File: config.mk
export PLATFORM = asap7
export DESIGN_NAME = int_multiplier
export DESIGN_NICKNAME = d
export VERILOG_FILES = /design/src/rtl/int_mul_pkg.sv /design/src/rtl/mul_dp.sv /design/src/rtl/int_multiplier.sv
export SDC_FILE = /design/constraint.sdc
export NUM_CORES = 1
export LEC_CHECK = 0
export ABC_AREA = 0
export BUFFER_PORTS_ARGS = -buffer_cell BUFx3_ASAP7_75t_R
export CORE_ASPECT_RATIO = 1.4
export CORE_UTILIZATION = 55
export CORNER = BC
export DETAILED_ROUTE_END_ITERATION = 10
export HOLD_SLACK_MARGIN = 2.0
export PLACE_DENSITY_LB_ADDON = 0.15
export SLEW_MARGIN = 20
export SYNTH_ARGS = -nofsm -noshare
export SYNTH_HDL_FRONTEND = slang
export SYNTH_SLANG_ARGS = --single-unit
File: constraint.sdc
# times in ps, capacitances in fF
create_clock -name clk -period 280 [get_ports clk]
set_input_delay 42 -clock clk [delete_from_list [all_inputs] [get_ports clk]]
set_output_delay 42 -clock clk [all_outputs]
set_load 3 [all_outputs]
File: src/rtl/int_mul_pkg.sv
// Shared definitions for the shift-add multiplier.
// Holds the default operand width and the FSM state encoding, which is also
// exported on the debug port cs.
package int_mul_pkg;

  localparam int N_DEFAULT = 4;

  typedef enum logic [2:0] {
    IDLE = 3'd0,
    LOAD = 3'd1,
    CALC = 3'd2,
    ADD  = 3'd3,
    DONE = 3'd4
  } state_t;

endpackage

File: src/rtl/mul_dp.sv
// Datapath of the shift-add multiplier: computes in1 * in2 + in3.
// Ports:
//   clk, rst                - clock, asynchronous active-high reset
//   ld                      - capture in1/in2/in3 into A/B/R, clear ACC
//   shift                   - one shift-add iteration
//   add_r                   - add R into the 2N-bit product {ACC, B}
//   ld_cnt                  - preset the iteration counter to N
//   out_en                  - pass the product to the output (else zeros)
//   in1, in2, in3           - multiplicand, multiplier, addend
//   product                 - gated 2N-bit result
//   cnt_one                 - counter is on its last iteration
module mul_dp
  import int_mul_pkg::*;
#(
  parameter int N = N_DEFAULT
) (
  input  logic           clk,
  input  logic           rst,
  input  logic           ld,
  input  logic           shift,
  input  logic           add_r,
  input  logic           ld_cnt,
  input  logic           out_en,
  input  logic [N-1:0]   in1,
  input  logic [N-1:0]   in2,
  input  logic [N-1:0]   in3,
  output logic [2*N-1:0] product,
  output logic           cnt_one
);

  localparam int CW = $clog2(N + 1);

  logic [N-1:0]   a;
  logic [N-1:0]   b;
  logic [N-1:0]   r;
  // The accumulator only ever stores sum >> 1, whose top bit is always zero,
  // so the stored copy keeps N bits; the carry lives in the N+1-bit sum.
  logic [N-1:0]   acc;
  logic [CW-1:0]  cnt;
  logic [N:0]     sum;
  logic [2*N-1:0] post_sum;

  // NOTE: every combinational output gets a value on every path (default
  // first or full if/else); a missing branch would infer a latch.
  always_comb begin
    sum      = b[0] ? ({1'b0, acc} + {1'b0, a}) : {1'b0, acc};
    post_sum = {acc, b} + {{N{1'b0}}, r};
  end

  // NOTE: sequential state uses non-blocking assignments so every register
  // samples the pre-edge values, independent of statement order.
  always_ff @(posedge clk or posedge rst) begin
    if (rst) begin
      a   <= '0;
      b   <= '0;
      r   <= '0;
      acc <= '0;
      cnt <= '0;
    end else begin
      if (ld) begin
        a   <= in1;
        b   <= in2;
        r   <= in3;
        acc <= '0;
      end else if (shift) begin
        // {sum, B} shifted right by one bit.
        acc <= sum[N:1];
        b   <= {sum[0], b[N-1:1]};
      end else if (add_r) begin
        // Cannot overflow: (2^N-1)^2 + (2^N-1) < 2^2N.
        acc <= post_sum[2*N-1:N];
        b   <= post_sum[N-1:0];
      end

      if (ld_cnt) begin
        cnt <= CW'(N);
      end else if (shift) begin
        cnt <= cnt - CW'(1);
      end
    end
  end

  assign cnt_one = (cnt == CW'(1));
  assign product = out_en ? {acc, b} : '0;

endmodule

File: src/rtl/int_multiplier.sv
// Sequential multiplier computing product = in1 * in2 + in3 (unsigned).
// Used beside the integer divider to rebuild the dividend as q * y + r.
// Ports:
//   clk, rst        - clock, asynchronous active-high reset
//   go              - start request, sampled in IDLE; must drop to return
//   in1, in2, in3   - multiplicand, multiplier, addend (captured in LOAD)
//   product         - 2N-bit result, non-zero only while done is high
//   done            - result valid
//   busy            - operation in progress (LOAD, CALC, ADD)
//   cs              - current FSM state for debug
module int_multiplier
  import int_mul_pkg::*;
#(
  parameter int N = N_DEFAULT
) (
  input  logic           clk,
  input  logic           rst,
  input  logic           go,
  input  logic [N-1:0]   in1,
  input  logic [N-1:0]   in2,
  input  logic [N-1:0]   in3,
  output logic [2*N-1:0] product,
  output logic           done,
  output logic           busy,
  output logic [2:0]     cs
);

  state_t state;
  state_t next;
  logic   cnt_one;

  always_comb begin
    next = state;
    case (state)
      IDLE:    if (go) next = LOAD;
      LOAD:    next = CALC;
      CALC:    if (cnt_one) next = ADD;
      ADD:     next = DONE;
      DONE:    if (!go) next = IDLE;
      default: next = IDLE;
    endcase
  end

  // done/busy are registered from the next state so they switch together
  // with the state register.
  // NOTE: control and datapath registers are reset; the design has no
  // memories, so nothing is left uninitialised after rst.
  always_ff @(posedge clk or posedge rst) begin
    if (rst) begin
      state <= IDLE;
      done  <= 1'b0;
      busy  <= 1'b0;
    end else begin
      state <= next;
      done  <= (next == DONE);
      busy  <= (next == LOAD) || (next == CALC) || (next == ADD);
    end
  end

  assign cs = state;

  mul_dp #(.N(N)) u_dp (
    .clk     (clk),
    .rst     (rst),
    .ld      (state == LOAD),
    .shift   (state == CALC),
    .add_r   (state == ADD),
    .ld_cnt  (state == LOAD),
    .out_en  (done),
    .in1     (in1),
    .in2     (in2),
    .in3     (in3),
    .product (product),
    .cnt_one (cnt_one)
  );

endmodule

File: asap7_excerpts/config.mk
# Some lines of asap7/config.mk
# A value set with ?= is a default, which the design's own settings replace.
export DONT_USE_CELLS          = *x1p*_ASAP7* *xp*_ASAP7*
export DONT_USE_CELLS          += SDF* ICG*
export IO_PLACER_H             ?= M4
export IO_PLACER_V             ?= M5
export MIN_ROUTING_LAYER       ?= M2
export MIN_CLK_ROUTING_LAYER   ?= M4
export MAX_ROUTING_LAYER       ?= M7
File: asap7_excerpts/tech.lef
# Some lines of asap7/lef/asap7_tech_1x_201209.lef
LAYER M1
  TYPE ROUTING ;
  DIRECTION VERTICAL ;
  PITCH 0.036 ;
  WIDTH 0.018 ;
END M1
LAYER M2
  TYPE ROUTING ;
  DIRECTION HORIZONTAL ;
  WIDTH 0.018 ;
  PITCH 0.045 0.036 ;
END M2
LAYER M3
  TYPE ROUTING ;
  DIRECTION VERTICAL ;
  PITCH 0.036 ;
  WIDTH 0.018 ;
END M3
LAYER M4
  TYPE ROUTING ;
  DIRECTION HORIZONTAL ;
  PITCH 0.048 ;
  WIDTH 0.024 ;
END M4
LAYER M5
  TYPE ROUTING ;
  DIRECTION VERTICAL ;
  PITCH 0.048 ;
  WIDTH 0.024 ;
END M5
LAYER M6
  TYPE ROUTING ;
  DIRECTION HORIZONTAL ;
  PITCH 0.064 ;
  WIDTH 0.032 ;
END M6
LAYER M7
  TYPE ROUTING ;
  DIRECTION VERTICAL ;
  PITCH 0.064 ;
  WIDTH 0.032 ;
  TYPE ROUTING ;
  DIRECTION VERTICAL ;
END M7
# Some lines of asap7/lef/asap7sc7p5t_28_R_1x_220121a.lef
SITE asap7sc7p5t
  CLASS CORE ;
  SIZE 0.054 BY 0.270 ;
END asap7sc7p5t
File: asap7_excerpts/setRC.tcl
# Some lines of asap7/setRC.tcl
# kohm/um and fF/um, for estimates until the routed wires are extracted.
set_layer_rc -layer M2 -resistance 4.62311E-02 -capacitance 1.84542E-01
set_layer_rc -layer M3 -resistance 3.63251E-02 -capacitance 1.53955E-01
set_layer_rc -layer M4 -resistance 2.03083E-02 -capacitance 1.89434E-01
set_layer_rc -layer M5 -resistance 1.93005E-02 -capacitance 1.71593E-01
set_layer_rc -layer M6 -resistance 1.18619E-02 -capacitance 1.76146E-01
set_layer_rc -layer M7 -resistance 1.25311E-02 -capacitance 1.47030E-01
set_wire_rc -signal -resistance 3.23151E-02 -capacitance 1.73323E-01
set_wire_rc -clock -resistance 5.13971E-02 -capacitance 1.44549E-01
File: asap7_excerpts/cells.lib
/* Parts of the Liberty data used for synthesis and timing (excerpt, values as in the source). It
   holds, for a selection of cell families, the type with the most instances after synthesis (run
   1). Some cells of the worst setup path after synthesis (run 1) are included. Delay tables are
   given for some arcs of that path, cut to the rows and columns near its slews and loads. Where
   several tables fit an arc's edges, the slowest sets its delay; tables that set no delay on this
   path are left out. Further tables are examples, with their first few index points only. All files
   have the units and conditions of the first. Everything else is left out. */
/* asap7/lib/NLDM/asap7sc7p5t_AO_RVT_FF_nldm_211120.lib.gz */
library (asap7sc7p5t_AO_RVT_FF_nldm_211120) {
  delay_model : table_lookup;
  capacitive_load_unit (1,ff);
  leakage_power_unit : "1pW";
  time_unit : "1ps";
  voltage_unit : "1V";
  nom_temperature : 0;
  nom_voltage : 0.77;
  operating_conditions (PVT_0P77V_0C) {
    process : 1;
    temperature : 0;
    voltage : 0.77;
  }
  lu_table_template (delay_template_7x7_x1) {
    variable_1 : input_net_transition;
    variable_2 : total_output_net_capacitance;
  }
  power_lut_template (power_template_7x7_x1) {
    variable_1 : input_transition_time;
    variable_2 : total_output_net_capacitance;
  }
  cell (AO21x1_ASAP7_75t_R) {
    area : 0.08748;
    leakage_power () {
      value : 82.0151;
    }
    pin (Y) {
      direction : output;
      function : "(A1 * A2) + (B)";
      max_capacitance : 46.08;
      internal_power () {
        related_pin : "B";
        when : "(!A1 * !A2)";
        rise_power (power_template_7x7_x1) {
          index_1 ("5, 10");
          index_2 ("0.72, 1.44");
          values ( \
            "0.124563, 0.130423", \
            "0.118582, 0.123404" \
          );
        }
      }
    }
    pin (A1) {
      direction : input;
      capacitance : 0.620008;
    }
    pin (A2) {
      direction : input;
      capacitance : 0.634173;
    }
    pin (B) {
      direction : input;
      capacitance : 0.634463;
    }
  }
  cell (AO32x2_ASAP7_75t_R) {
    area : 0.13122;
    pin (Y) {
      direction : output;
      function : "(A1 * A2 * A3) + (B1 * B2)";
      max_capacitance : 92.16;
      timing () {
        related_pin : "B1";
        timing_sense : positive_unate;
        timing_type : combinational;
        when : "(A1 * A2 * !A3 * B2)";
        cell_rise (delay_template_7x7_x1) {
          index_1 ("5, 10");
          index_2 ("1.44, 2.88, 5.76");
          values ( \
            "20.9609, 24.0668, 29.1333", \
            "22.4405, 25.5606, 30.5724" \
          );
        }
      }
    }
    pin (A1) {
      direction : input;
      capacitance : 0.561922;
    }
    pin (A2) {
      direction : input;
      capacitance : 0.469544;
    }
    pin (A3) {
      direction : input;
      capacitance : 0.517215;
    }
    pin (B1) {
      direction : input;
      capacitance : 0.487359;
    }
    pin (B2) {
      direction : input;
      capacitance : 0.443631;
    }
  }
}
/* asap7/lib/NLDM/asap7sc7p5t_INVBUF_RVT_FF_nldm_220122.lib.gz */
library (asap7sc7p5t_INVBUF_RVT_FF_nldm_211120) {
  cell (INVx1_ASAP7_75t_R) {
    area : 0.04374;
    leakage_power () {
      value : 32.6162;
    }
    pin (Y) {
      direction : output;
      function : "!A";
      max_capacitance : 46.08;
    }
    pin (A) {
      direction : input;
      capacitance : 0.683716;
    }
  }
}
/* asap7/lib/NLDM/asap7sc7p5t_SIMPLE_RVT_FF_nldm_211120.lib.gz */
library (asap7sc7p5t_SIMPLE_RVT_FF_nldm_250407) {
  lu_table_template (delay_template_7x7) {
    variable_1 : input_net_transition;
    variable_2 : total_output_net_capacitance;
  }
  cell (MAJx2_ASAP7_75t_R) {
    area : 0.13122;
    pin (Y) {
      direction : output;
      function : "(A * B) + (A * C) + (B * C)";
      max_capacitance : 92.16;
      timing () {
        related_pin : "C";
        timing_sense : positive_unate;
        timing_type : combinational;
        when : "(!A * B)";
        cell_fall (delay_template_7x7) {
          index_1 ("10, 20, 40, 80");
          index_2 ("1.44, 2.88");
          values ( \
            "20.8327, 23.3755", \
            "23.2751, 25.8125", \
            "27.2151, 29.8201", \
            "32.8908, 35.6421" \
          );
        }
      }
    }
    pin (A) {
      direction : input;
      capacitance : 0.660089;
    }
    pin (B) {
      direction : input;
      capacitance : 1.2507;
    }
    pin (C) {
      direction : input;
      capacitance : 1.07706;
    }
  }
  cell (NAND2x1_ASAP7_75t_R) {
    area : 0.08748;
    cell_leakage_power : 73.0228;
    leakage_power () {
      value : 73.0228;
    }
    pin (Y) {
      direction : output;
      function : "(!A) + (!B)";
      max_capacitance : 46.08;
      timing () {
        related_pin : "B";
        timing_sense : negative_unate;
        timing_type : combinational;
        cell_rise (delay_template_7x7) {
          index_1 ("10, 20");
          index_2 ("0.72, 1.44");
          values ( \
            "7.80387, 9.91639", \
            "10.0462, 12.84" \
          );
        }
      }
    }
    pin (A) {
      direction : input;
      capacitance : 1.07898;
    }
    pin (B) {
      direction : input;
      capacitance : 1.08055;
    }
  }
  cell (NOR2x1_ASAP7_75t_R) {
    area : 0.08748;
    pin (Y) {
      direction : output;
      function : "(!A * !B)";
      max_capacitance : 46.08;
      timing () {
        related_pin : "A";
        timing_sense : negative_unate;
        timing_type : combinational;
        cell_rise (delay_template_7x7) {
          index_1 ("10, 20, 40");
          index_2 ("1.44, 2.88");
          values ( \
            "10.0696, 13.8263", \
            "12.0373, 16.2116", \
            "14.7139, 19.708" \
          );
        }
      }
    }
    pin (A) {
      direction : input;
      capacitance : 1.08944;
    }
    pin (B) {
      direction : input;
      capacitance : 1.10419;
    }
  }
}
/* asap7/lib/NLDM/asap7sc7p5t_SEQ_RVT_FF_nldm_220123.lib */
library (asap7sc7p5t_SEQ_RVT_FF_nldm_220123) {
  power_lut_template (passive_power_template_7x1) {
    variable_1 : input_transition_time;
  }
  cell (DFFASRHQNx1_ASAP7_75t_R) {
    area : 0.37908;
    leakage_power () {
      value : 190.671;
    }
    pin (QN) {
      direction : output;
      function : "IQN";
      max_capacitance : 46.08;
    }
    pin (CLK) {
      direction : input;
      capacitance : 0.503152;
      internal_power () {
        when : "(!D * !RESETN * !SETN * !QN)";
        rise_power (passive_power_template_7x1) {
          index_1 ("5, 10, 20");
          values ( \
            "0.3345, 0.32966, 0.324972" \
          );
        }
      }
    }
    pin (D) {
      direction : input;
      capacitance : 0.623429;
    }
    pin (RESETN) {
      direction : input;
      capacitance : 0.802909;
    }
    pin (SETN) {
      direction : input;
      capacitance : 1.16446;
    }
    ff (IQN,IQNN) {
      clear : "!SETN";
      clocked_on : "CLK";
      next_state : "!D";
      preset : "!RESETN";
    }
  }
}
; Word level (Yosys, flattened, before mapping)
; Index checks and enable logic that the tools add are counted.
[word_totals]
reg_bits = 24
input_bits = 15
out_inout_bits = 13
wordCells = 39
[op_classes]
n_addsub = 3
eq_ne = 9
n_mux = 14
reduce_logical = 5
[ops]
columns = cell, n
row1 = $mux W4, 6
row2 = $mux W3, 5
row3 = $pmux W3 S5, 1
row4 = $eq A3 B2 Y1 const B, 4
row5 = $eq A3 B1 Y1 const B, 3
row6 = $add A8 B4 Y8, 1
row7 = $mux W8, 1
row8 = $eq A3 B3 Y1 const B, 2
row9 = $add A4 B4 Y5, 1
row10 = $mux W5, 1
row11 = $logic_not A3 Y1, 1
row12 = $reduce_bool A3 Y1, 1
row13 = $sub A3 B1 Y3 const B, 1
row14 = $logic_or A1 B1 Y1, 2
row15 = $reduce_bool A2 Y1, 1

; Logic depth before layout (Yosys ltp)
; Gate-level depths: netlist (run 1).
[depth]
depth_word = 6
depth_mapped = 9
ltp_nobuf = 8

; Modules after synthesis
; A second synthesis (run 1) with hierarchy kept.
[hier_totals]
cells_unflattened = 169
area_unflattened_um2 = 22.964
[modules_own_cells]
columns = module, instances, cells_per_inst, area_per_inst_um2, seq_area_each_um2
row1 = mul_dp, 1, 146, 19.712, 7.203
row2 = int_multiplier, 1, 23, 3.251, 1.516

; Worst setup path after synthesis (run 1)
; OpenSTA, ideal clock, no wires.
[synth_path]
path_kind = register to register
from = register u_dp.b[0]
to = register u_dp.acc[3]
setup_time_ps = 14.8
arrival_ps = 217.0
required_time_ps = 265.2
slack_ps = 48.1
path_stages_with_launch = 9
path_buffers = 1
period_less_slack_ps = 231.9
path_cell_list = DFFASRHQNx1 > BUFx2 > NOR2x1 > FAx1 > MAJx2 > OA21x2 > OR5x1 > NAND2x1 > AO32x2
[synth_between]
elab_chain_len = 4
word_cells_on_any_way = 5
cone_classes = add/sub: 1 / mux: 4
[synth_rtl]
columns = item, line
row1 = "start, declared", mul_dp.sv:34  ; logic [N-1:0] b;
row2 = "start signal, assigned", mul_dp.sv:62  ; b <= in2;
row3 = "start signal, assigned", mul_dp.sv:68  ; b <= {sum[0], b[N-1:1]};
row4 = "start signal, assigned", mul_dp.sv:72  ; b <= post_sum[N-1:0];
row5 = $add A8 B4 Y8, mul_dp.sv:47  ; post_sum = {acc, b} + {{N{1'b0}}, r};
row6 = $mux W4, mul_dp.sv:69  ; end else if (add_r) begin
row7 = $mux W4 *, mul_dp.sv:65  ; end else if (shift) begin
row8 = $mux W4 *, mul_dp.sv:60  ; if (ld) begin
row9 = "end signal, assigned", mul_dp.sv:67  ; acc <= sum[N:1];
row10 = "end signal, assigned", mul_dp.sv:71  ; acc <= post_sum[2*N-1:N];
row11 = "end, declared", mul_dp.sv:38  ; logic [N-1:0] acc;
; Every way passes the cells marked *; elsewhere a longest branch is shown, timed or not. The select of a mux whose other input is x is not followed.
; A chain may end at the register's enable or synchronous reset.

; Final worst setup path (run 1)
[layout_path]
from = register u_dp.acc[1]
to = register u_dp.acc[2]
[layout_between]
elab_chain_len = 4
word_cells_on_any_way = 6
cone_classes = add/sub: 2 / mux: 4
[layout_rtl]
columns = item, line
row1 = $add A8 B4 Y8 or $add A4 B4 Y5 (tied branches), "mul_dp.sv:47, mul_dp.sv:46"
row2 = $mux W4 or $mux W5 (tied branches), "mul_dp.sv:69, mul_dp.sv:46"
row3 = $mux W4 *, mul_dp.sv:65
row4 = $mux W4 *, mul_dp.sv:60
; Marked as above.

; Cells and area after synthesis (run 1), for the excerpt's cell types
[synth_cells_by_type]
columns = cell_type, n, area_um2
row1 = DFFASRHQNx1, 23, 8.719
row2 = AO21x1, 15, 1.312
row3 = NAND2x1, 14, 1.225
row4 = INVx1, 14, 0.612
row5 = NOR2x1, 12, 1.050
row6 = MAJx2, 2, 0.262
row7 = AO32x2, 1, 0.131
row8 = types not in the excerpt (26), 91, 10.410
row9 = all cells, 172, 23.722

; Cell delays on the worst setup path before layout (run 1)
; OpenSTA, ideal clock, no wires.
[synth_launch]
path_kind = register to register
launch_clock_arrival_ps = 0.0
[synth_arcs]
columns = cell_type, pins, edges, input_transition_ps, load_fF, arc_delay_ps
row1 = DFFASRHQNx1, CLK -> QN, rise -> fall, 0.0, 2.72, 44.5
row2 = BUFx2, A -> Y, fall -> fall, 26.0, 8.79, 29.3
row3 = NOR2x1, A -> Y, fall -> rise, 24.9, 1.65, 13.3
row4 = FAx1, CI -> CON, rise -> fall, 19.1, 2.00, 20.5
row5 = MAJx2, C -> Y, fall -> fall, 29.8, 1.73, 25.7
row6 = OA21x2, A2 -> Y, fall -> fall, 9.5, 3.26, 21.1
row7 = OR5x1, E -> Y, fall -> fall, 12.6, 1.08, 34.3
row8 = NAND2x1, B -> Y, fall -> rise, 13.7, 0.49, 7.9
row9 = AO32x2, B1 -> Y, rise -> rise, 8.8, 0.62, 20.3
[synth_path_end]
arrival_ps = 217.1
required_time_ps = 265.2
slack_ps = 48.1

==> flow_summary_export.csv, run 1 <==
group,metric,value,unit
run,max_cap_viol_count,0,
synth,synth_area_leaders,"DFFASRHQNx1 37%, AO21x1 5.5%, NAND2x1 5.2%",
worst_hold_path,hp-start,"in1[0]",
grt,gr-total-overflow,0,
clocking,cts_post_setup_buffers_inserted,0,
layout,drive_above_1_share,38.2,%
synth,synthTopCellsByCount,"23 x DFFASRHQNx1, 15 x AO21x1, 14 x INVx1, 14 x NAND2x1",
drt,via_per_inst,6.17,
grt,grt_pass1_wl,714,µm
synth,syn-cell-area,23.7,µm²
sta,setup-tns-final,0,ps
worst_setup_path,worstPathMaxFanout,7,
worst_setup_path,slowest_delay,61,ps
placement,gp_congestion,0.515,
layout,final_cell_area,28.2,µm²
drt,antenna_left,0,
sta,drv_slew,0,
outcome,status,"finished clean",
synth,synth_most_common_cell,"DFFASRHQNx1",
sta,timing.final.crit_period,246,ps
sta,period_share,87.9,%
worst_setup_path,critPathKind,"register to register",
clocking,post_cts_resized,0,
drt,wl_per_cell,1.60,µm
layout,stdcell_count,273,
drt,routed_wl,436,µm
sta,hold_viol,0,
worst_setup_path,crit_slowest_cell,"DFFASRHQNx1",
sta,tightest_slew,140,ps
placement,dpl.cell_count,269,
grt,grt_max_degree,24,
floorplanning,fp.dieH,9.77,µm
synth,synth_flop_cell,"DFFASRHQNx1",
placement,dp_hpwl,343,µm
clocking,ctsRootBufferMaster,"BUFx2",
clocking,postCtsHoldBufs,0,
drt,drcViolationCount,0,
worst_setup_path,critPathLaunch,"u_dp.acc[1]",
clocking,clkLatencyLatePin,36,ps
synth,ys_warn_count,1,
synth,syn_inst,172,
worst_setup_path,critPathRequiredTime,306,ps
synth,synthDistinctLibCells,33,
sta,skew,3.17,ps
synth,ys_ff_latch,23,
worst_setup_path,worstPathArrival,272,ps
layout,area_growth,18.8,%
power,powerDensity,39100,mW/mm²
power,ir_drop,15.0,mV
synth,synth_top_area_share,36.8,%
clocking,numCtsBuffers,3,
synth,yosysSeqAreaShare,36.8,%
synth,yosysTopAreaCell,"DFFASRHQNx1",
worst_setup_path,path_common_cell,"FAx1",
clocking,clock_path_buffers,2,
clocking,cts.sinks,23,
grt,grt_usage,7.26,%
sta,relSlewSlack,56.4,%
synth,synthArstFlopShare,100,%
floorplanning,initial_core_util,57.0,%
sta,setup_violations,0,
floorplanning,ios,28,
worst_setup_path,reg2reg_from,"u_dp.acc[1]",
floorplanning,fp.dieW,7.55,µm
layout,antennaDiodeCount,0,
floorplanning,row_count,28,
floorplanning,dieArea,73.8,µm²
worst_setup_path,ff2ff_setup_slack,34,ps
clocking,clk_pin_slew_worst_paths,30,ps
worst_hold_path,hold_path_class,"primary input to register",
sta,fmax,4.06,GHz
sta,rsz0062_at_grt,"false",
drt,drtIter0Drc,40,
drt,dr.pass1.iters,2,
power,p_leak,14.8,nW
placement,dpl_cell_area,27.7,µm²
layout,nNetsFinal,236,
layout,fillers,222,
placement,io_buffers,27,
grt,grt_pass1_vias,1635,
drt,vias,1684,
floorplanning,core,41.6,µm²
worst_setup_path,worstSetupEndpointType,"register",
clocking,h-tree-depth,1,
worst_setup_path,crit_chain,"INVx1, FAx1, FAx1, XOR2x2, OR3x1, AO21x1, AND4x1, AO221x1",
synth,avgSynthCellArea,0.138,µm²
clocking,cts_tree,"built",
worst_setup_path,worst_setup_path_start_kind,"register",
==> per-stage QoR <==
step           setup slack [ps]  util [%]  hold WS [ps]  power (mW)
3_3_place_gp               44.2      66.6          48.5        1.01
2_1_floorplan              48.1         -          46.8       0.971
5_1_grt                    28.2      67.7          14.4        1.14
6_report                   33.8      67.7          15.6        1.10
3_5_place_dp               39.3      66.6          48.4        1.03
4_1_cts                    36.5      67.7          15.6        1.10
==> sequential cells by signal, summed over array words and instances, names as in the netlist <==
name,cells
u_dp.a,4
u_dp.acc,4
u_dp.b,4
u_dp.r,4
u_dp.cnt,3
cs,2
busy,1
done,1
==> power by group <==
part           leakage (nW)  switching (mW)  internal, mW  total (mW)
Combinational          11.7           0.336         0.393       0.729
Sequential             2.69          0.0846         0.211       0.296
Clock                 0.359          0.0388        0.0389      0.0777
Total                  14.8           0.459         0.643        1.10
==> area by class of cell <==
cell class              count  area, µm²  area share [%]
clock buffers               4      0.452            1.60
multi-input cells         118       12.8            45.3
well taps                  56       1.63            5.79
tie cells                  23       1.01            3.57
repair buffers             32       2.80            9.93
inverters                  17      0.802            2.85
flip-flops and latches     23       8.72            30.9
==> per-layer routing <==
metal | share of wire (%) | up-vias | routed length, µm | track usage, %
M1 | - | 640 | - | -
M2 | 34 | 934 | 148 | 14.4
M3 | 54 | 92 | 236 | 16.0
M4 | 8.0 | 18 | 35 | 1.83
M5 | 3.7 | 0 | 16 | 2.70
M6 | 0 | 0 | 0 | 0
M7 | 0 | - | 0 | 0
==> final timing paths <==
check,endpoint,cells after the start
worst min register to register,u_dp.cnt[0],1
worst max-delay path,u_dp.acc[2],8
min in group asynchronous,u_dp.a[2],2
worst max register to register,u_dp.acc[2],8
worst min-delay path,u_dp.a[0],2
max in group asynchronous,u_dp.b[3],2
==> worst max-delay path: cells and delay by family (launching register included) <==
kind | cells | cell delay [ps]
adders and majority gates | 2 | 51
DFF | 1 | 61
xor gates and xnor gates | 1 | 32
buffers and inverters | 1 | 25
and+or+nand+nor | 2 | 34
AOI/OAI and AO/OA | 2 | 31
==> cell families after synthesis <==
kind of cell	count (synthesis)	synth area share, %
AO/OA/AOI/OAI	48	22.9
AND/OR/NAND/NOR	56	21.2
buffers and inverters	30	9.22
XOR/XNOR	9	6.08
flip-flops	23	36.8
other	1	0.184
adder cells (fa/ha/maj)	5	3.69
==> placed cells by master (no fill, tap or decap) <==
cell | synthesis | layout
INVx1 | 14 | 14
OA211x2 | 6 | 6
AOI211x1 | 2 | 2
AO32x2 | 1 | 1
NOR2x1 | 12 | 12
OR5x1 | 2 | 2
INVx2 | 2 | 2
AND3x1 | 6 | 6
AO32x1 | 1 | 1
OAI21x1 | 2 | 2
TIEHIx1 | 1 | 23
AO211x2 | 2 | 2
XOR2x2 | 2 | 2
BUFx3 | 2 | 32
AND4x1 | 5 | 5
AOI21x1 | 4 | 4
OR3x1 | 5 | 5
OA21x2 | 12 | 12
AO22x1 | 1 | 1
MAJx2 | 2 | 2
AO21x1 | 15 | 15
INVx3 | 1 | 1
DFFASRHQNx1 | 23 | 23
OR2x2 | 5 | 5
BUFx2 | 7 | 3
AND2x2 | 7 | 7
AO221x1 | 1 | 1
NAND2x1 | 14 | 14
BUFx12 | 0 | 1
FAx1 | 3 | 3
OAI22x1 | 1 | 1
XNOR2x2 | 7 | 7
(Power assumes the default switching activity.)
==> run 2: changes to the inputs <==
--- a/config.mk
+++ b/config.mk
@@ -5,8 +5,7 @@
 export SDC_FILE = /design/constraint.sdc
 export NUM_CORES = 1
 export LEC_CHECK = 0
-export ABC_AREA = 0
-export BUFFER_PORTS_ARGS = -buffer_cell BUFx3_ASAP7_75t_R
+export BUFFER_PORTS_ARGS = -buffer_cell BUFx2_ASAP7_75t_R
 export CORE_ASPECT_RATIO = 1.4
 export CORE_UTILIZATION = 55
 export CORNER = BC
==> run 2 against run 1 <==
Net effect:
- die area stayed put
- sequential share of layout area is 0.62 points higher
- critical path depth stayed put
- power is 2.8% lower
- global-route usage hardly changed
- cell area is 2.0% lower
- non-clock buffer count stayed put
- core utilization is 1.3 points lower
- clock skew is 1.1 ps higher
- critical endpoint unchanged
==> flow_summary_export.csv, run 2 (same netlist as run 1, synthesis figures left out) <==
group,metric,value,unit
layout,antennaDiodeCount,0,
sta,holdWs,16.9,ps
clocking,clock_path_buffers,2,
clocking,post_cts_resized,0,
placement,gp_congestion,0.519,
grt,gr-total-overflow,0,
worst_setup_path,r2r_cells,8,
floorplanning,fp.dieH,9.77,µm
sta,drv_slew,0,
placement,io_buffers,27,
grt,grt_pass1_wl,702,µm
worst_hold_path,hold_path_class,"primary input to register",
clocking,postCtsHoldBufs,0,
worst_setup_path,crit_end,"u_dp.acc[2]",
grt,grt_usage,7.22,%
sta,timing.final.crit_period,246,ps
clocking,clkLatencyLatePin,36,ps
drt,drcViolationCount,0,
grt,grt_pass1_vias,1575,
worst_setup_path,worst_setup_path_start_kind,"register",
worst_setup_path,reg2reg_from,"u_dp.acc[1]",
power,p_leak,13.9,nW
sta,fmax,4.06,GHz
drt,dr.pass1.iters,3,
placement,dp_hpwl,339,µm
sta,relSlewSlack,57.0,%
floorplanning,fp.dieW,7.55,µm
drt,routed-wl-m3,233,µm
outcome,status,"finished clean",
drt,wl_m2,146,µm
sta,rsz0062_at_grt,"false",
power,powerDensity,38800,mW/mm²
worst_setup_path,worstSetupEndpointType,"register",
worst_setup_path,critPathRequiredTime,305,ps
clocking,clk_pin_slew_worst_paths,28,ps
sta,skew,4.29,ps
sta,period_share,87.9,%
drt,wl_per_cell,1.58,µm
power,ir_drop,15.5,mV
drt,drtIter0Drc,31,
power,finalPower,1.07,mW
layout,fillers,222,
layout,nNetsFinal,236,
sta,setup_slack,33.8,ps
worst_setup_path,path_common_cell,"FAx1",
layout,layout_common_cells,"31 x BUFx2, 23 x DFFASRHQNx1, 23 x TIEHIx1, 15 x AO21x1",
layout,utilization,66.4,%
layout,area_growth,16.5,%
drt,dr_wl_m4,35,µm
clocking,numCtsBuffers,3,
worst_setup_path,worstPathArrival,271,ps
worst_setup_path,worstPathMaxFanout,7,
clocking,cts_tree,"built",
layout,final_common_cell,"BUFx2",
run,max_cap_viol_count,0,
floorplanning,ios,28,
grt,grt_max_degree,24,
worst_setup_path,timing.rr.end,"u_dp.acc[2]",
placement,dpl_worst_slack,36.4,ps
worst_setup_path,crit_chain,"INVx1, FAx1, FAx1, XOR2x2, OR3x1, AO21x1, AND4x1, AO221x1",
drt,routed_wl,432,µm
layout,drive_above_1_share,38.2,%
drt,via_per_inst,6.15,
sta,hold_viol,0,
clocking,h-tree-depth,1,
worst_setup_path,critPathLaunch,"u_dp.acc[1]",
drt,vias,1678,
clocking,cts_post_setup_buffers_inserted,0,
sta,setup_violations,0,
worst_setup_path,slowest_delay,61,ps
clocking,cts.sinks,23,
worst_setup_path,crit_slowest_cell,"DFFASRHQNx1",
drt,antenna_left,0,
floorplanning,row_count,28,
floorplanning,core,41.6,µm²
sta,setup-tns-final,0,ps
sta,tightest_slew,138,ps
worst_setup_path,ff2ff_setup_slack,34,ps
floorplanning,initial_core_util,57.0,%
clocking,ctsRootBufferMaster,"BUFx2",
worst_setup_path,critPathKind,"register to register",
floorplanning,dieArea,73.8,µm²
## run 2: area by class of cell
class / count / area (µm²) / share of cell area [%]
Multi-Input combinational cell: 118 / 12.8 / 46.2
Inverter: 17 / 0.802 / 2.90
Clock buffer: 4 / 0.292 / 1.06
Sequential cell: 23 / 8.72 / 31.6
Timing Repair Buffer: 32 / 2.41 / 8.71
Tie cell: 23 / 1.01 / 3.64
Tap cell: 56 / 1.63 / 5.91
## run 2: layer usage
metal,global-route usage (%),vias up,share of wire [%]
M2,15.0,916,34
M4,1.77,20,8.1
M1,-,640,-
M6,0,0,0
M3,15.6,102,54
M5,2.54,0,3.7
M7,0,-,0
## run 2: stage by stage
step | std cells | area (µm²)
after global placement | 269 | 27.3
final | 273 | 27.6
after detailed placement | 269 | 27.3
after CTS | 273 | 27.6
after floorplan | 194 | 24.7
after global routing | 273 | 27.6
## run 2: worst min path at each step
stage                        to  slack (ps)  cells past startpoint         from
finish                u_dp.a[0]          17                      2       in1[0]
global route          u_dp.a[3]          16                      2       in1[3]
detailed placement  u_dp.cnt[0]          49                      1  u_dp.cnt[0]
global placement    u_dp.cnt[0]          49                      1  u_dp.cnt[0]
CTS                   u_dp.r[3]          17                      2       in3[3]
floorplan           u_dp.cnt[0]          47                      1  u_dp.cnt[0]
## run 2: worst max-delay path: cells and delay by family, from the launching register on
| family | cells | cell delay [ps] |
|---|---|---|
| DFF | 1 | 61 |
| adders and majority gates | 2 | 53 |
| and+or+nand+nor | 2 | 34 |
| xor gates and xnor gates | 1 | 33 |
| AOI/OAI and AO/OA | 2 | 31 |
| buffers and inverters | 1 | 24 |
## run 2: report_power, final
part	switching (mW)	internal [mW]
logic	0.335	0.383
clock network	0.0374	0.0192
registers	0.0854	0.211
==> run 3: changes to the inputs <==
--- a/config.mk
+++ b/config.mk
@@ -12,6 +12,7 @@
 export DETAILED_ROUTE_END_ITERATION = 10
 export HOLD_SLACK_MARGIN = 2.0
 export PLACE_DENSITY_LB_ADDON = 0.15
+export REMOVE_ABC_BUFFERS = 1
 export SLEW_MARGIN = 20
 export SYNTH_ARGS = -nofsm -noshare
 export SYNTH_HDL_FRONTEND = slang
==> run 3 against run 2 <==
Net effect:
- cell area grew 0.26%
- highest routed layer unchanged
- global-route usage grew 0.52 points
- wire length grew 7.2%
- critical path depth is the same
- power grew 2.3%
- first-iteration DRC count shrank 45%
- critical path type unchanged
==> flow_summary_export.csv, run 3 (same netlist as run 1, synthesis figures left out) <==
group,metric,value,unit
clocking,clkLatencyLatePin,36,ps
clocking,postCtsHoldBufs,0,
worst_setup_path,critPathKind,"register to register",
layout,final_cell_area,27.7,µm²
floorplanning,initial_core_util,57.0,%
layout,nNetsFinal,235,
power,powerDensity,39600,mW/mm²
floorplanning,dieArea,73.8,µm²
sta,tightest_slew,143,ps
sta,rsz0062_at_grt,"false",
floorplanning,core,41.6,µm²
power,p_sw,0.465,mW
drt,dr.pass1.iters,4,
grt,gr-usage-m4,1.44,%
drt,wl_per_cell,1.70,µm
clocking,h-tree-depth,1,
worst_setup_path,worstSetupEndpointType,"register",
grt,use_m2,15.8,%
layout,drive_above_1_share,38.0,%
clocking,cts_post_setup_buffers_inserted,0,
sta,hold_viol,0,
placement,io_buffers,27,
power,swShare,42.4,%
floorplanning,ios,28,
layout,area_growth,16.8,%
power,finalPower,1.10,mW
layout,antennaDiodeCount,0,
sta,skew,3.67,ps
clocking,clock_path_buffers,2,
power,power.share.clock,7.0,%
grt,grt_max_degree,24,
outcome,status,"finished clean",
worst_setup_path,worstPathMaxFanout,7,
drt,antenna_left,0,
layout,layout_common_cells,"30 x BUFx2, 23 x DFFASRHQNx1, 23 x TIEHIx1, 15 x AO21x1",
clocking,numCtsBuffers,3,
power,internal_power,0.631,mW
grt,grt_pass1_vias,1605,
layout,utilization,66.5,%
floorplanning,fp.dieH,9.77,µm
placement,dp_hpwl,360,µm
drt,via_per_inst,6.14,
sta,relSlewSlack,55.4,%
sta,drv_slew,0,
clocking,clk_pin_slew_worst_paths,30,ps
placement,dpl_cell_area,27.3,µm²
worst_setup_path,critPathRequiredTime,303,ps
sta,fmax,4.09,GHz
grt,busiest_layer,"M3",
grt,grt_util_m3,17.2,%
worst_hold_path,hold_path_class,"primary input to register",
grt,grt_pass1_wl,742,µm
layout,final_common_cell,"BUFx2",
power,combPwrFrac,64.7,%
sta,holdWs,16.8,ps
power,p_leak,14.0,nW
drt,dr_wl_m4,31,µm
drt,routed-wl-m3,255,µm
drt,drtIter0Drc,17,
layout,fillers,223,
drt,wl_m2,155,µm
power,ir_drop,12.0,mV
grt,gr-total-overflow,0,
clocking,cts_tree,"built",
drt,vias,1669,
sta,timing.final.crit_period,245,ps
floorplanning,fp.dieW,7.55,µm
worst_setup_path,worstPathArrival,268,ps
placement,gp_congestion,0.528,
worst_setup_path,worst_setup_path_start_kind,"register",
sta,setup_violations,0,
clocking,ctsRootBufferMaster,"BUFx2",
run,max_cap_viol_count,0,
grt,grt_usage,7.73,%
drt,routed_wl,463,µm
floorplanning,row_count,28,
power,power_frac_seq,28.2,%
drt,drcViolationCount,0,
clocking,cts.sinks,23,
sta,period_share,87.4,%
clocking,post_cts_resized,0,
sta,setup-tns-final,0,ps
[run 3: cell types whose count changed in the layout (fill, tap and decap cells not counted)]
| cell | before | now |
|---|---|---|
| BUFx12 | 0 | 1 |
| BUFx2 | 31 | 30 |
| BUFx3 | 5 | 4 |
[run 3: worst max-delay path, cell delays in order, from the launching register on]
cell         delay, ps
DFFASRHQNx1         60
INVx1               23
FAx1                26
FAx1                25
XOR2x2              32
OR3x1               13
AO21x1              16
AND4x1              22
AO221x1             15
[run 3: cell type report]
| cell class | count | area, µm² | area share (%) |
|---|---|---|---|
| Multi-Input combinational cell | 118 | 12.8 | 46.1 |
| Sequential cell | 23 | 8.72 | 31.5 |
| Timing Repair Buffer | 31 | 2.32 | 8.37 |
| Tap cell | 56 | 1.63 | 5.89 |
| Tie cell | 23 | 1.01 | 3.63 |
| Inverter | 17 | 0.802 | 2.89 |
| Clock buffer | 4 | 0.452 | 1.63 |
[run 3: per-stage QoR]
step                worst slack (ps)  std cells
floorplan                       39.3        181
global placement                44.2        268
detailed placement              40.5        268
CTS                             35.2        272
global route                    30.0        272
finish                          35.3        272
[run 3: power groups by stage]
stage	Sequential [mW]	Clock [mW]	Combinational, mW
after floorplan	0.319	0	0.592
after global placement	0.310	0	0.695
after detailed placement	0.313	0	0.706
after CTS	0.308	0.0791	0.709
after global routing	0.315	0.0809	0.734
final	0.309	0.0772	0.709
[run 3: routing by layer]
| layer | share of wire, % | vias up |
|---|---|---|
| M1 | - | 638 |
| M2 | 33 | 921 |
| M3 | 55 | 90 |
| M4 | 6.7 | 20 |
| M5 | 4.3 | 0 |
| M6 | 0 | 0 |
| M7 | 0 | - |
[run 3: path summary, 6_finish.rpt]
check                      cells after the start   startpoint  slack, ps           to
max                                            8  u_dp.acc[1]         35  u_dp.acc[2]
min in group asynchronous                      2          rst         37  u_dp.cnt[2]
max reg2reg                                    8  u_dp.acc[1]         35  u_dp.acc[2]
min reg2reg                                    1  u_dp.cnt[0]         50  u_dp.cnt[0]
max in group asynchronous                      2          rst        219  u_dp.acc[1]
min                                            2       in3[3]         17    u_dp.r[3]
